[config.mk]
export PLATFORM = ihp-sg13g2
export DESIGN_NAME = log_writer_ctrl_flat
export DESIGN_NICKNAME = d
export VERILOG_FILES = /design/src/rtl/vr_log_pkg.sv /design/src/rtl/log_writer_ctrl_if.sv /design/src/rtl/log_writer_ctrl_fsm.sv /design/src/rtl/log_writer_ctrl.sv /design/src/flat_wrapper.sv
export SDC_FILE = /design/constraint.sdc
export NUM_CORES = 1
export LEC_CHECK = 0
export BUFFER_PORTS_ARGS = -buffer_cell sg13g2_buf_4
export CAP_MARGIN = 10
export CORE_AREA = 20 20 447 450
export DETAILED_ROUTE_END_ITERATION = 8
export DIE_AREA = 0 0 467 470
export PLACE_DENSITY = 0.42
export SLEW_MARGIN = 20
export SYNTH_ARGS = -nofsm -noshare
export SYNTH_HDL_FRONTEND = slang
export SYNTH_SLANG_ARGS = --single-unit
[constraint.sdc]
create_clock -name clk -period 1.4 [get_ports clk]
set_input_delay 0.07 -clock clk [delete_from_list [all_inputs] [get_ports clk]]
set_output_delay 0.07 -clock clk [all_outputs]
set_load 0.1 [all_outputs]
[src/rtl/vr_log_pkg.sv]
// Shared VR replica log definitions: geometry, header layout and writer/reader states.
package vr_log_pkg;

  localparam int DATA_W      = 512;
  localparam int HDR_IDX_W   = 8;
  localparam int DATA_ADDR_W = 12;
  localparam int BYTES_W     = 16;
  localparam int BPL         = DATA_W / 8;
  localparam int BPL_SHIFT   = $clog2(BPL);

  typedef struct packed {
    logic [31:0]            view;
    logic [63:0]            op_num;
    logic [DATA_ADDR_W-1:0] data_start_addr;
    logic [BYTES_W-1:0]     bytes;
  } log_hdr_struct;

  localparam int LOG_HDR_W = $bits(log_hdr_struct);

  typedef enum logic [1:0] {
    READY   = 2'd0,
    WR_DATA = 2'd1,
    WR_HDR  = 2'd2,
    DONE    = 2'd3
  } state_e;

  // Payload lines needed for a byte count; one extra bit so the rounding add cannot overflow.
  function automatic logic [BYTES_W:0] line_count(input logic [BYTES_W-1:0] bytes);
    logic [BYTES_W:0] padded;
    padded = {1'b0, bytes} + (BYTES_W+1)'(BPL - 1);
    return padded >> BPL_SHIFT;
  endfunction

endpackage

[src/rtl/log_writer_ctrl_if.sv]
// Bundle of every handshake and status signal around the log writer.
// master = the environment (sources, memories, done sink); slave = the writer itself.
interface log_writer_ctrl_if;
  import vr_log_pkg::*;

  logic                   src_writer_req_val;
  logic                   src_writer_req_rdy;
  logic [31:0]            src_writer_req_view;
  logic [63:0]            src_writer_req_op_num;
  logic [BYTES_W-1:0]     src_writer_req_bytes;

  logic                   src_writer_data_val;
  logic                   src_writer_data_rdy;
  logic [DATA_W-1:0]      src_writer_data;
  logic                   src_writer_data_last;

  logic                   writer_log_data_mem_wr_req_val;
  logic                   log_data_mem_writer_wr_req_rdy;
  logic [DATA_ADDR_W-1:0] writer_log_data_mem_wr_req_addr;
  logic [DATA_W-1:0]      writer_log_data_mem_wr_req_data;

  logic                   writer_log_hdr_mem_wr_req_val;
  logic                   log_hdr_mem_writer_wr_req_rdy;
  logic [HDR_IDX_W-1:0]   writer_log_hdr_mem_wr_req_addr;
  log_hdr_struct          writer_log_hdr_mem_wr_req_data;

  logic                   writer_dst_done_val;
  logic                   writer_dst_done_rdy;
  logic [63:0]            writer_dst_done_op_num;

  logic [DATA_ADDR_W-1:0] data_wr_ptr;
  logic                   len_err;

  modport master (
    output src_writer_req_val, src_writer_req_view, src_writer_req_op_num, src_writer_req_bytes,
    input  src_writer_req_rdy,
    output src_writer_data_val, src_writer_data, src_writer_data_last,
    input  src_writer_data_rdy,
    input  writer_log_data_mem_wr_req_val, writer_log_data_mem_wr_req_addr,
    input  writer_log_data_mem_wr_req_data,
    output log_data_mem_writer_wr_req_rdy,
    input  writer_log_hdr_mem_wr_req_val, writer_log_hdr_mem_wr_req_addr,
    input  writer_log_hdr_mem_wr_req_data,
    output log_hdr_mem_writer_wr_req_rdy,
    input  writer_dst_done_val, writer_dst_done_op_num,
    output writer_dst_done_rdy,
    input  data_wr_ptr, len_err
  );

  modport slave (
    input  src_writer_req_val, src_writer_req_view, src_writer_req_op_num, src_writer_req_bytes,
    output src_writer_req_rdy,
    input  src_writer_data_val, src_writer_data, src_writer_data_last,
    output src_writer_data_rdy,
    output writer_log_data_mem_wr_req_val, writer_log_data_mem_wr_req_addr,
    output writer_log_data_mem_wr_req_data,
    input  log_data_mem_writer_wr_req_rdy,
    output writer_log_hdr_mem_wr_req_val, writer_log_hdr_mem_wr_req_addr,
    output writer_log_hdr_mem_wr_req_data,
    input  log_hdr_mem_writer_wr_req_rdy,
    output writer_dst_done_val, writer_dst_done_op_num,
    input  writer_dst_done_rdy,
    output data_wr_ptr, len_err
  );

endinterface

[src/rtl/log_writer_ctrl_fsm.sv]
// Entry sequencing for the log writer: READY -> (WR_DATA) -> WR_HDR -> DONE.
// All handshake strobes are registered so they change only on state transitions.
module log_writer_ctrl_fsm
  import vr_log_pkg::*;
(
  input  logic clk,
  input  logic rst,
  input  logic req_fire,
  input  logic req_empty,
  input  logic data_fire,
  input  logic last_line,
  input  logic hdr_fire,
  input  logic done_fire,
  output logic req_rdy,
  output logic data_phase,
  output logic hdr_val,
  output logic done_val
);

  state_e state_reg;

  // State and strobes advance together; the header is only raised after the final line fires.
  always_ff @(posedge clk) begin
    if (rst) begin
      state_reg  <= READY;
      req_rdy    <= 1'b1;
      data_phase <= 1'b0;
      hdr_val    <= 1'b0;
      done_val   <= 1'b0;
    end else begin
      case (state_reg)
        READY: begin
          if (req_fire) begin
            req_rdy <= 1'b0;
            if (req_empty) begin
              state_reg <= WR_HDR;
              hdr_val   <= 1'b1;
            end else begin
              state_reg  <= WR_DATA;
              data_phase <= 1'b1;
            end
          end
        end
        WR_DATA: begin
          if (data_fire && last_line) begin
            state_reg  <= WR_HDR;
            data_phase <= 1'b0;
            hdr_val    <= 1'b1;
          end
        end
        WR_HDR: begin
          if (hdr_fire) begin
            state_reg <= DONE;
            hdr_val   <= 1'b0;
            done_val  <= 1'b1;
          end
        end
        DONE: begin
          if (done_fire) begin
            state_reg <= READY;
            done_val  <= 1'b0;
            req_rdy   <= 1'b1;
          end
        end
        default: begin
          state_reg  <= READY;
          req_rdy    <= 1'b1;
          data_phase <= 1'b0;
          hdr_val    <= 1'b0;
          done_val   <= 1'b0;
        end
      endcase
    end
  end

endmodule

[src/rtl/log_writer_ctrl.sv]
// Log writer top: entry latches, circular data pointer and line counter around the FSM.
// Payload lines pass straight through to the data memory while the FSM is in WR_DATA.
module log_writer_ctrl
  import vr_log_pkg::*;
(
  input logic              clk,
  input logic              rst,
  log_writer_ctrl_if.slave bus
);

  logic                   req_rdy;
  logic                   data_phase;
  logic                   hdr_val;
  logic                   done_val;
  logic                   req_fire;
  logic                   data_fire;
  logic                   hdr_fire;
  logic                   done_fire;
  logic                   last_line;

  logic [31:0]            view_reg;
  logic [63:0]            op_num_reg;
  logic [BYTES_W-1:0]     bytes_reg;
  logic [DATA_ADDR_W-1:0] start_reg;
  logic [DATA_ADDR_W-1:0] ptr_reg;
  logic [BYTES_W:0]       lines_left_reg;
  logic                   len_err_reg;
  log_hdr_struct          hdr_word;

  assign req_fire  = bus.src_writer_req_val & req_rdy;
  assign data_fire = data_phase & bus.src_writer_data_val & bus.log_data_mem_writer_wr_req_rdy;
  assign hdr_fire  = hdr_val & bus.log_hdr_mem_writer_wr_req_rdy;
  assign done_fire = done_val & bus.writer_dst_done_rdy;
  assign last_line = (lines_left_reg == (BYTES_W+1)'(1));

  log_writer_ctrl_fsm u_fsm (
    .clk        (clk),
    .rst        (rst),
    .req_fire   (req_fire),
    .req_empty  (bus.src_writer_req_bytes == '0),
    .data_fire  (data_fire),
    .last_line  (last_line),
    .hdr_fire   (hdr_fire),
    .done_fire  (done_fire),
    .req_rdy    (req_rdy),
    .data_phase (data_phase),
    .hdr_val    (hdr_val),
    .done_val   (done_val)
  );

  // Latch entry metadata on accept; advance pointer and count lines on every payload write.
  always_ff @(posedge clk) begin
    if (rst) begin
      view_reg       <= '0;
      op_num_reg     <= '0;
      bytes_reg      <= '0;
      start_reg      <= '0;
      ptr_reg        <= '0;
      lines_left_reg <= '0;
      len_err_reg    <= 1'b0;
    end else begin
      if (req_fire) begin
        view_reg       <= bus.src_writer_req_view;
        op_num_reg     <= bus.src_writer_req_op_num;
        bytes_reg      <= bus.src_writer_req_bytes;
        start_reg      <= ptr_reg;
        lines_left_reg <= line_count(bus.src_writer_req_bytes);
      end
      if (data_fire) begin
        ptr_reg        <= ptr_reg + DATA_ADDR_W'(1);
        lines_left_reg <= lines_left_reg - (BYTES_W+1)'(1);
        // last must coincide exactly with the final counted line; the count still wins.
        if (bus.src_writer_data_last != last_line)
          len_err_reg <= 1'b1;
      end
    end
  end

  // Header word assembled from the latched entry.
  always_comb begin
    hdr_word                 = '0;
    hdr_word.view            = view_reg;
    hdr_word.op_num          = op_num_reg;
    hdr_word.data_start_addr = start_reg;
    hdr_word.bytes           = bytes_reg;
  end

  assign bus.src_writer_req_rdy              = req_rdy;
  assign bus.src_writer_data_rdy             = data_phase & bus.log_data_mem_writer_wr_req_rdy;
  assign bus.writer_log_data_mem_wr_req_val  = data_phase & bus.src_writer_data_val;
  assign bus.writer_log_data_mem_wr_req_addr = ptr_reg;
  assign bus.writer_log_data_mem_wr_req_data = bus.src_writer_data;
  assign bus.writer_log_hdr_mem_wr_req_val   = hdr_val;
  assign bus.writer_log_hdr_mem_wr_req_addr  = op_num_reg[HDR_IDX_W-1:0];
  assign bus.writer_log_hdr_mem_wr_req_data  = hdr_word;
  assign bus.writer_dst_done_val             = done_val;
  assign bus.writer_dst_done_op_num          = op_num_reg;
  assign bus.data_wr_ptr                     = ptr_reg;
  assign bus.len_err                         = len_err_reg;

endmodule
[src/flat_wrapper.sv]
// flat-port wrapper written by rule: the top's interface ports become plain ports
module log_writer_ctrl_flat import vr_log_pkg::*;
  (clk, rst, bus_src_writer_req_val, bus_src_writer_req_view, bus_src_writer_req_op_num, bus_src_writer_req_bytes, bus_src_writer_req_rdy, bus_src_writer_data_val, bus_src_writer_data, bus_src_writer_data_last, bus_src_writer_data_rdy, bus_writer_log_data_mem_wr_req_val, bus_writer_log_data_mem_wr_req_addr, bus_writer_log_data_mem_wr_req_data, bus_log_data_mem_writer_wr_req_rdy, bus_writer_log_hdr_mem_wr_req_val, bus_writer_log_hdr_mem_wr_req_addr, bus_writer_log_hdr_mem_wr_req_data, bus_log_hdr_mem_writer_wr_req_rdy, bus_writer_dst_done_val, bus_writer_dst_done_op_num, bus_writer_dst_done_rdy, bus_data_wr_ptr, bus_len_err);
  log_writer_ctrl_if bus_i ();
  input logic clk;
  input logic rst;
  input wire logic [$bits(bus_i.src_writer_req_val)-1:0] bus_src_writer_req_val;
  input wire logic [$bits(bus_i.src_writer_req_view)-1:0] bus_src_writer_req_view;
  input wire logic [$bits(bus_i.src_writer_req_op_num)-1:0] bus_src_writer_req_op_num;
  input wire logic [$bits(bus_i.src_writer_req_bytes)-1:0] bus_src_writer_req_bytes;
  output wire logic [$bits(bus_i.src_writer_req_rdy)-1:0] bus_src_writer_req_rdy;
  input wire logic [$bits(bus_i.src_writer_data_val)-1:0] bus_src_writer_data_val;
  input wire logic [$bits(bus_i.src_writer_data)-1:0] bus_src_writer_data;
  input wire logic [$bits(bus_i.src_writer_data_last)-1:0] bus_src_writer_data_last;
  output wire logic [$bits(bus_i.src_writer_data_rdy)-1:0] bus_src_writer_data_rdy;
  output wire logic [$bits(bus_i.writer_log_data_mem_wr_req_val)-1:0] bus_writer_log_data_mem_wr_req_val;
  output wire logic [$bits(bus_i.writer_log_data_mem_wr_req_addr)-1:0] bus_writer_log_data_mem_wr_req_addr;
  output wire logic [$bits(bus_i.writer_log_data_mem_wr_req_data)-1:0] bus_writer_log_data_mem_wr_req_data;
  input wire logic [$bits(bus_i.log_data_mem_writer_wr_req_rdy)-1:0] bus_log_data_mem_writer_wr_req_rdy;
  output wire logic [$bits(bus_i.writer_log_hdr_mem_wr_req_val)-1:0] bus_writer_log_hdr_mem_wr_req_val;
  output wire logic [$bits(bus_i.writer_log_hdr_mem_wr_req_addr)-1:0] bus_writer_log_hdr_mem_wr_req_addr;
  output wire logic [$bits(bus_i.writer_log_hdr_mem_wr_req_data)-1:0] bus_writer_log_hdr_mem_wr_req_data;
  input wire logic [$bits(bus_i.log_hdr_mem_writer_wr_req_rdy)-1:0] bus_log_hdr_mem_writer_wr_req_rdy;
  output wire logic [$bits(bus_i.writer_dst_done_val)-1:0] bus_writer_dst_done_val;
  output wire logic [$bits(bus_i.writer_dst_done_op_num)-1:0] bus_writer_dst_done_op_num;
  input wire logic [$bits(bus_i.writer_dst_done_rdy)-1:0] bus_writer_dst_done_rdy;
  output wire logic [$bits(bus_i.data_wr_ptr)-1:0] bus_data_wr_ptr;
  output wire logic [$bits(bus_i.len_err)-1:0] bus_len_err;
  assign bus_i.src_writer_req_val = bus_src_writer_req_val;
  assign bus_i.src_writer_req_view = bus_src_writer_req_view;
  assign bus_i.src_writer_req_op_num = bus_src_writer_req_op_num;
  assign bus_i.src_writer_req_bytes = bus_src_writer_req_bytes;
  assign bus_src_writer_req_rdy = bus_i.src_writer_req_rdy;
  assign bus_i.src_writer_data_val = bus_src_writer_data_val;
  assign bus_i.src_writer_data = bus_src_writer_data;
  assign bus_i.src_writer_data_last = bus_src_writer_data_last;
  assign bus_src_writer_data_rdy = bus_i.src_writer_data_rdy;
  assign bus_writer_log_data_mem_wr_req_val = bus_i.writer_log_data_mem_wr_req_val;
  assign bus_writer_log_data_mem_wr_req_addr = bus_i.writer_log_data_mem_wr_req_addr;
  assign bus_writer_log_data_mem_wr_req_data = bus_i.writer_log_data_mem_wr_req_data;
  assign bus_i.log_data_mem_writer_wr_req_rdy = bus_log_data_mem_writer_wr_req_rdy;
  assign bus_writer_log_hdr_mem_wr_req_val = bus_i.writer_log_hdr_mem_wr_req_val;
  assign bus_writer_log_hdr_mem_wr_req_addr = bus_i.writer_log_hdr_mem_wr_req_addr;
  assign bus_writer_log_hdr_mem_wr_req_data = bus_i.writer_log_hdr_mem_wr_req_data;
  assign bus_i.log_hdr_mem_writer_wr_req_rdy = bus_log_hdr_mem_writer_wr_req_rdy;
  assign bus_writer_dst_done_val = bus_i.writer_dst_done_val;
  assign bus_writer_dst_done_op_num = bus_i.writer_dst_done_op_num;
  assign bus_i.writer_dst_done_rdy = bus_writer_dst_done_rdy;
  assign bus_data_wr_ptr = bus_i.data_wr_ptr;
  assign bus_len_err = bus_i.len_err;
  log_writer_ctrl u_core (.clk(clk), .rst(rst), .bus(bus_i));
endmodule
==> metrics, run 1 <==
status finished with violations; failing checks fanout limit; clk_skew around 0.022 ns; WL final 104,000 um; core area between 0.15 and 0.2 mm^2; vias between 8k and 9k; per-cell routed wire length slightly below 70 um; Die X around 470 um; reg2reg setup slack 0.08 ns; placer congestion estimate roughly 0.56; pre-CTS setup slack approximately 0.049 ns; post-synthesis sequential area ratio between 40% and 50%; Max FO, Critical Path 8; Worst setup SP type input port; PD cells approximately 670 mW/mm^2; HPWL after detailed placement approximately 90,000 um; Max rail drop VDD about 0.014 V; clk buf depth 3; CTS tree done; CTS Buf Count slightly below 50; Clock Sinks 160; # fillers 13.4k; gr ovfl total 0; Switching Fraction a little under a quarter; max-fanout violation count 1; post-synthesis cell type count 30; Initial Util between 9 and 10%; final core occ 13.3%; dpl cells around 1.4k; ANT cells 0; r2r worst-path depth 7; Worst Max-Slew Pin Slew between 0.2 and 0.3 ns; worst setup margin approximately 0.019 ns; area of the mapped netlist approximately 0.018 mm^2; period utilisation layout a little over nine tenths; fin. max-slew vios 0; Arr. time, crit path 1.58 ns; Layout Nets 2,156; Max H-tree Level 5; RSZ-0062 raised after global routing true; Post-Synthesis Cells around 1.4k; Pleak between 10,000 and 15,000 nW; Area Overhead vs Synth 36.3%; fmax between 700 and 800 MHz; CP required 1.60 ns; Final Total Pwr ~16 mW; # setup viols final 0; vias in the first global route between 9k and 10k; Yosys reg bits 160; maxcap violations 0; syn avg cell area 12.6 um^2; min Tclk post-route approximately 1.4 ns; Crit Path Category in -> reg; Flop pwr share just over 40%; final hold violation count 0; max_slew headroom 89.8%; IO Port Bufs between 300 and 400; Via density between 5 and 6; n_taps 0; Sw Pwr between 3 and 4 mW; ANT nets after route 0; hold crit path type in -> reg; layout cell share with drive strength beyond 1 approximately 28%; Worst Setup SP bus_src_writer_req_val; Power Internal about 12 mW; first-pass GRT wire length 126,000 um; FF-to-FF Start u_core.u_fsm.req_rdy$_SDFFE_PP1P_; I/O Pins 1,370; Combinational Power Share between 15 and 20%; Worst-path clk slew 0.02 ns; die height 470 um; reg2reg end u_core.bytes_reg[12]$_SDFFE_PP0P_; Worst Hold Slack slightly above 0.08 ns; Skew-Pair Late Insertion Delay 0.31 ns; worst setup path endpoint u_core.bytes_reg[12]$_SDFFE_PP0P_; Ys Warns 1; max reg flops 64; clock network fraction of total power 43.9%; Rows between 100 and 150; initial antenna violation count 1; Primary FF master, synth dfrbpq_1; Pre-antenna DRT Iters 4; Finished Layout Cells 1,522; crit end category flop; DR DRC count 0; Die Footprint 0.219 mm^2; Clock Tree Root buf_16; GRT Overall Usage a little under 6%; largest net degree at the start of global routing 17; DR iter-0 viols roughly 320
## cell families (layout without fill, tap and decap cells)
kind of cell           count (synthesis)  after routing  synth area share, %
AO/OA/AOI/OAI                        164            164                 8.70
buffers and inverters                667            628                 27.2
flip-flops                           160            160                 44.2
XOR/XNOR                              19             19                 1.56
multiplexers                           8              8                0.819
AND/OR/NAND/NOR                      383            383                 17.4
other                                  1            160               0.0409
## Yosys cell counts (2+ instances only)
cell type / n / area (um^2)
buf_1: 655 / 4750
nand2_1: 268 / 1950
buf_2: 3 / 27.2
a22oi_1: 4 / 43.4
and2_1: 8 / 72.6
nor4_1: 9 / 98.0
xnor2_1: 7 / 102
nor4_2: 2 / 43.5
a221oi_1: 8 / 116
o21ai_1: 7 / 63.5
nand2b_1: 7 / 63.5
inv_1: 9 / 49.0
dfrbpq_1: 160 / 7840
nand3b_1: 4 / 50.8
and3_1: 5 / 63.5
a21oi_1: 144 / 1310
nor2_1: 27 / 196
nand4_1: 9 / 98.0
and4_1: 3 / 43.5
mux2_1: 8 / 145
xor2_1: 12 / 174
or2_1: 6 / 54.4
or3_1: 5 / 63.5
nor3_1: 10 / 90.7
or4_1: 4 / 58.1
nand3_1: 13 / 118
nor2b_1: 2 / 18.1
## through the flow
step           setup TNS [ns]  cell area (um^2)
3_5_place_dp                0             20000
4_1_cts                     0             24100
2_1_floorplan               0             18900
3_3_place_gp                0             20000
5_1_grt               -0.0292             24200
6_report                    0             24200
## area by class of cell
cell class	count	area (um^2)	area share [%]
tie cells	160	1160	4.81
flip-flops and latches	160	7840	32.4
clock buffers	49	2220	9.20
inverters	9	49.0	0.203
repair buffers	570	7810	32.3
multi-input cells	574	5080	21.0
## how the worst min path moves through the flow
stage	start	cells after the start	to
after floorplan	bus_src_writer_req_op_num[0]	2	u_core.bus.writer_dst_done_op_num[0]$_SDFFE_PP0P_
after global placement	bus_src_writer_data[146]	0	bus_writer_log_data_mem_wr_req_data[146]
after detailed placement	bus_src_writer_data[146]	0	bus_writer_log_data_mem_wr_req_data[146]
after CTS	bus_writer_dst_done_rdy	4	u_core.u_fsm.done_val$_SDFFE_PP0P_
after global routing	bus_log_hdr_mem_writer_wr_req_rdy	5	u_core.u_fsm.done_val$_SDFFE_PP0P_
final	bus_log_hdr_mem_writer_wr_req_rdy	5	u_core.u_fsm.done_val$_SDFFE_PP0P_
## layer usage
metal,track usage (%),share of wire [%],vias to the layer above,wire [um]
Metal2,7.55,29,4089,30600
Metal5,2.15,9.8,-,10200
Metal1,-,-,4099,-
Metal4,0.328,1.4,118,1490
Metal3,12.9,59,197,61400
## power groups by stage
stage / logic [mW] / registers [mW] / clock network, mW
5_1_grt: 2.66 / 6.62 / 7.62
6_report: 2.50 / 6.60 / 7.13
3_5_place_dp: 2.30 / 6.65 / 0
2_1_floorplan: 3.73 / 7.23 / 0
4_1_cts: 2.52 / 6.60 / 7.34
3_3_place_gp: 2.30 / 6.64 / 0
## placed cells by master, fill, tap and decap left out, types with 9 or more instances in the layout
cell,synthesis,routed
a21oi_1,144,144
buf_1,655,86
buf_16,0,49
buf_2,3,14
buf_4,0,350
dfrbpq_1,160,160
dlygate4sd3_1,0,117
inv_1,9,9
nand2_1,268,267
nand3_1,13,13
nand4_1,9,9
nor2_1,27,26
nor3_1,10,9
tiehi,1,160
xor2_1,12,12
## repair_timing
| action | 4_1_cts | 5_1_grt |
|---|---|---|
| hold buffers | 116 | 1 |
| endpoints found under the setup margin | 0 | 8 |
| gates resized for setup | 0 | 6 |
| setup buffers | 0 | 0 |
| hold endpoints to repair | 116 | 1 |
## worst max-delay path, cell delays in order
cell	delay [ns]
dlygate4sd3_1	0.42
buf_4	0.11
nand2_1	0.08
buf_4	0.15
buf_8	0.10
buf_1	0.11
nand2_1	0.07
a21oi_1	0.07
dlygate4sd3_1	0.37
Note: power is estimated with default switching activity, not from simulation.
==> inputs of run 2 (changes only) <==
==> constraint.sdc (replaced) <==
create_clock -name clk -period 1.4 [get_ports clk]
set_input_delay 0.28 -clock clk [delete_from_list [all_inputs] [get_ports clk]]
set_output_delay 0.28 -clock clk [all_outputs]
set_load 0.1 [all_outputs]
==> run 2 against run 1 <==
The run still ends with fanout limit unresolved. Register-to-register slack better by 0.03 ns. Count of clock-buffer cells in the layout stayed put. Power is 1.3% lower. Non-clock buffer count is 116 lower. Hold slack better by 0.054 ns. Sequential power hardly changed. Worst setup slack better by 0.094 ns. Clock power hardly changed. Cell area is 7.7% lower. Critical endpoint is now u_core.lines_left_reg[9]$_SDFFE_PP0P_.
==> metrics, run 2 (synthesis results as in run 1) <==
status finished with violations (unchanged); failing checks fanout limit (unchanged); CP Cell Sequence nor4_2, nand4_1, buf_1, buf_4, nor3_2, mux2_1, o21ai_1 (was dlygate4sd3_1, buf_4, nand2_1, buf_4, buf_8, buf_1, nand2_1, a21oi_1, dlygate4sd3_1); first-pass GRT wire length 123,000 um (was 126,000 um); Rows 113 (unchanged); min Tclk post-route 1.29 ns (was 1.38 ns); Post-DP Area 0.0201 mm^2 (was 0.0200 mm^2); Clock Sinks 160 (unchanged); DR DRC count 0 (unchanged); gr ovfl total 0 (unchanged); Die Footprint 0.219 mm^2 (unchanged); Initial Util 9.73% (unchanged); Flop pwr share 41.2% (was 40.7%); vias in the first global route 9,154 (was 9,771); WL final 102,000 um (was 104,000 um); clock network fraction of total power 44.6% (was 43.9%); GRT Overall Usage 5.83% (was 5.91%); Switching Fraction 23.7% (about the same); critical path's largest stage delay 0.21 ns (was 0.42 ns); CP top delay family simple AND/OR/NAND/NOR gates (was buffers and inverters); ANT nets after route 0 (unchanged); maxcap violations 0 (unchanged); clk_skew 0.00852 ns (was 0.0219 ns); Crit Path Category reg -> reg (was in -> reg); ANT cells 0 (unchanged); # fillers 13.5k (was 13.4k); PD cells 718 mW/mm^2 (was 672 mW/mm^2); r2r worst-path depth 7 (unchanged); Worst Max-Slew Pin Slew 0.266 ns (was 0.256 ns); hold endpoint u_core.view_reg[27]$_SDFFE_PP0P_ (was u_core.u_fsm.done_val$_SDFFE_PP0P_); max reg flops 64 (unchanged); per-cell routed wire length 72.8 um (was 68.1 um); placer congestion estimate 0.565 (about the same); initial antenna violation count 0 (was 1); max-fanout violation count 1 (unchanged); Via density 5.76 (was 5.59); layout cell share with drive strength beyond 1 30.5% (was 27.8%); Power Internal 12.2 mW (was 12.4 mW); hold bufs inserted after CTS 0 (was 116); Combinational Power Share 14.2% (was 15.4%); hold path depth 3 (was 5); Skew-Pair Late Insertion Delay 0.31 ns (about the same); Final Total Pwr 16.0 mW (was 16.2 mW); Max FO, Critical Path 6 (was 8); Worst setup SP type flop (was input port); Final Cell Area 0.0223 mm^2 (was 0.0242 mm^2); Max H-tree Level 5 (unchanged); crit end category flop (unchanged); Arr. time, crit path 1.46 ns (was 1.58 ns); # setup viols final 0 (unchanged); Pre-antenna DRT Iters 4 (unchanged); CP bufs+invs 2 (was 6); period utilisation layout 91.9% (was 98.7%); I/O Pins 1,370 (unchanged); hold crit path type in -> reg (unchanged); CTS tree done (unchanged); hold path startpoint bus_src_writer_req_view[27] (was bus_log_hdr_mem_writer_wr_req_rdy); max_slew headroom 89.4% (was 89.8%); IO Port Bufs 345 (unchanged); final hold violation count 0 (unchanged); Pleak 10,100 nW (about the same); HPWL after detailed placement 90,900 um (was 91,100 um); FF-to-FF Start u_core.lines_left_reg[2]$_SDFFE_PP0P_ (was u_core.u_fsm.req_rdy$_SDFFE_PP1P_); RSZ-0062 raised after global routing false (was true); CP required 1.58 ns (was 1.60 ns); fmax 777 MHz (was 724 MHz); Worst-path clk slew 0.02 ns (about the same); core area 0.182 mm^2 (unchanged); Max rail drop VDD 0.0106 V (was 0.0144 V); CTS Buf Count 49 (unchanged); Die X 467 um (unchanged); fin. max-slew vios 0 (unchanged); DR iter-0 viols 249 (was 317); Clock Tree Root buf_16 (unchanged); reg2reg end u_core.lines_left_reg[9]$_SDFFE_PP0P_ (was u_core.bytes_reg[12]$_SDFFE_PP0P_); Levels on crit path 7 (was 9); Area Overhead vs Synth 25.8% (was 36.3%); largest net degree at the start of global routing 17 (unchanged); most frequent cells in the layout buf_4, nand2_1, tiehi (was buf_4, nand2_1, dfrbpq_1, tiehi, a21oi_1); final core occ 12.2% (was 13.3%); die height 470 um (unchanged); Sw Pwr 3.80 mW (was 3.84 mW); vias 8,100 (was 8,503); Layout Nets 2,040 (was 2,156); clk buf depth 3 (unchanged); cell at the slowest stage of the critical path nor4_2 (was dlygate4sd3_1); leading cell type in the layout, fill and taps excluded buf_4 (unchanged); reg2reg setup slack 0.11 ns (was 0.08 ns); n_taps 0 (unchanged)
-- run 2: cell types whose count changed in the layout (fill, tap and decap cells not counted), sizes merged --
cell,delta
buf,+1
dlygate4sd3,-117
-- run 2: worst reg2reg max path, stage by stage (launching register included) --
cell and delay [ns]:
dfrbpq_1 0.20, nor4_2 0.21, nand4_1 0.20, buf_1 0.11, buf_4 0.09, nor3_2 0.09
mux2_1 0.18, o21ai_1 0.07
-- run 2: final cells by class --
cell class	instances	area (um^2)	area share, %
Inverter	9	49.0	0.220
Tie cell	160	1160	5.20
Sequential cell	160	7840	35.1
Clock buffer	49	2220	9.96
Timing Repair Buffer	454	5950	26.7
Multi-Input combinational cell	574	5090	22.8
-- run 2: worst max-delay path by stage --
| stage | startpoint | endpoint | slack [ns] |
|---|---|---|---|
| CTS | u_core.u_fsm.data_phase$_SDFFE_PP0P_ | u_core.lines_left_reg[9]$_SDFFE_PP0P_ | 0.01 |
| floorplan | u_core.u_fsm.req_rdy$_SDFFE_PP1P_ | u_core.lines_left_reg[5]$_SDFFE_PP0P_ | 0.05 |
| global placement | bus_src_writer_data_val | u_core.lines_left_reg[9]$_SDFFE_PP0P_ | -0.05 |
| detailed placement | bus_src_writer_data_val | u_core.lines_left_reg[9]$_SDFFE_PP0P_ | -0.06 |
| finish | u_core.lines_left_reg[2]$_SDFFE_PP0P_ | u_core.lines_left_reg[9]$_SDFFE_PP0P_ | 0.11 |
| global route | u_core.u_fsm.req_rdy$_SDFFE_PP1P_ | u_core.lines_left_reg[8]$_SDFFE_PP0P_ | 0.004 |
-- run 2: per-stage QoR --
stage,instances,setup TNS (ns),worst slack [ns],hold slack [ns]
2_1_floorplan,1561,0,0.0464,0.290
3_3_place_gp,1355,-0.104,-0.0498,0.288
3_5_place_dp,1356,-0.173,-0.0561,0.293
4_1_cts,1405,0,0.0131,0.0539
5_1_grt,1406,0,0.00426,0.0250
6_report,1406,0,0.113,0.137
-- run 2: timing repair --
item / CTS / global route
endpoints found under the setup margin: 0 / 13
setup buffers: 0 / 1
resized for setup: 0 / 6
-- run 2: power by group through the flow --
stage	clock network, mW	registers [mW]	logic (mW)
2_1_floorplan	0	7.23	3.73
3_3_place_gp	0	6.64	2.31
3_5_place_dp	0	6.65	2.30
4_1_cts	7.33	6.60	2.31
5_1_grt	7.59	6.62	2.43
6_report	7.14	6.60	2.28
-- run 2: metal layers --
| metal | wire length [um] | part of all wire [%] | track usage [%] |
|---|---|---|---|
| Metal2 | 29300 | 29 | 7.31 |
| Metal4 | 1680 | 1.6 | 0.328 |
| Metal3 | 61400 | 60 | 12.8 |
| Metal5 | 9840 | 9.6 | 2.08 |
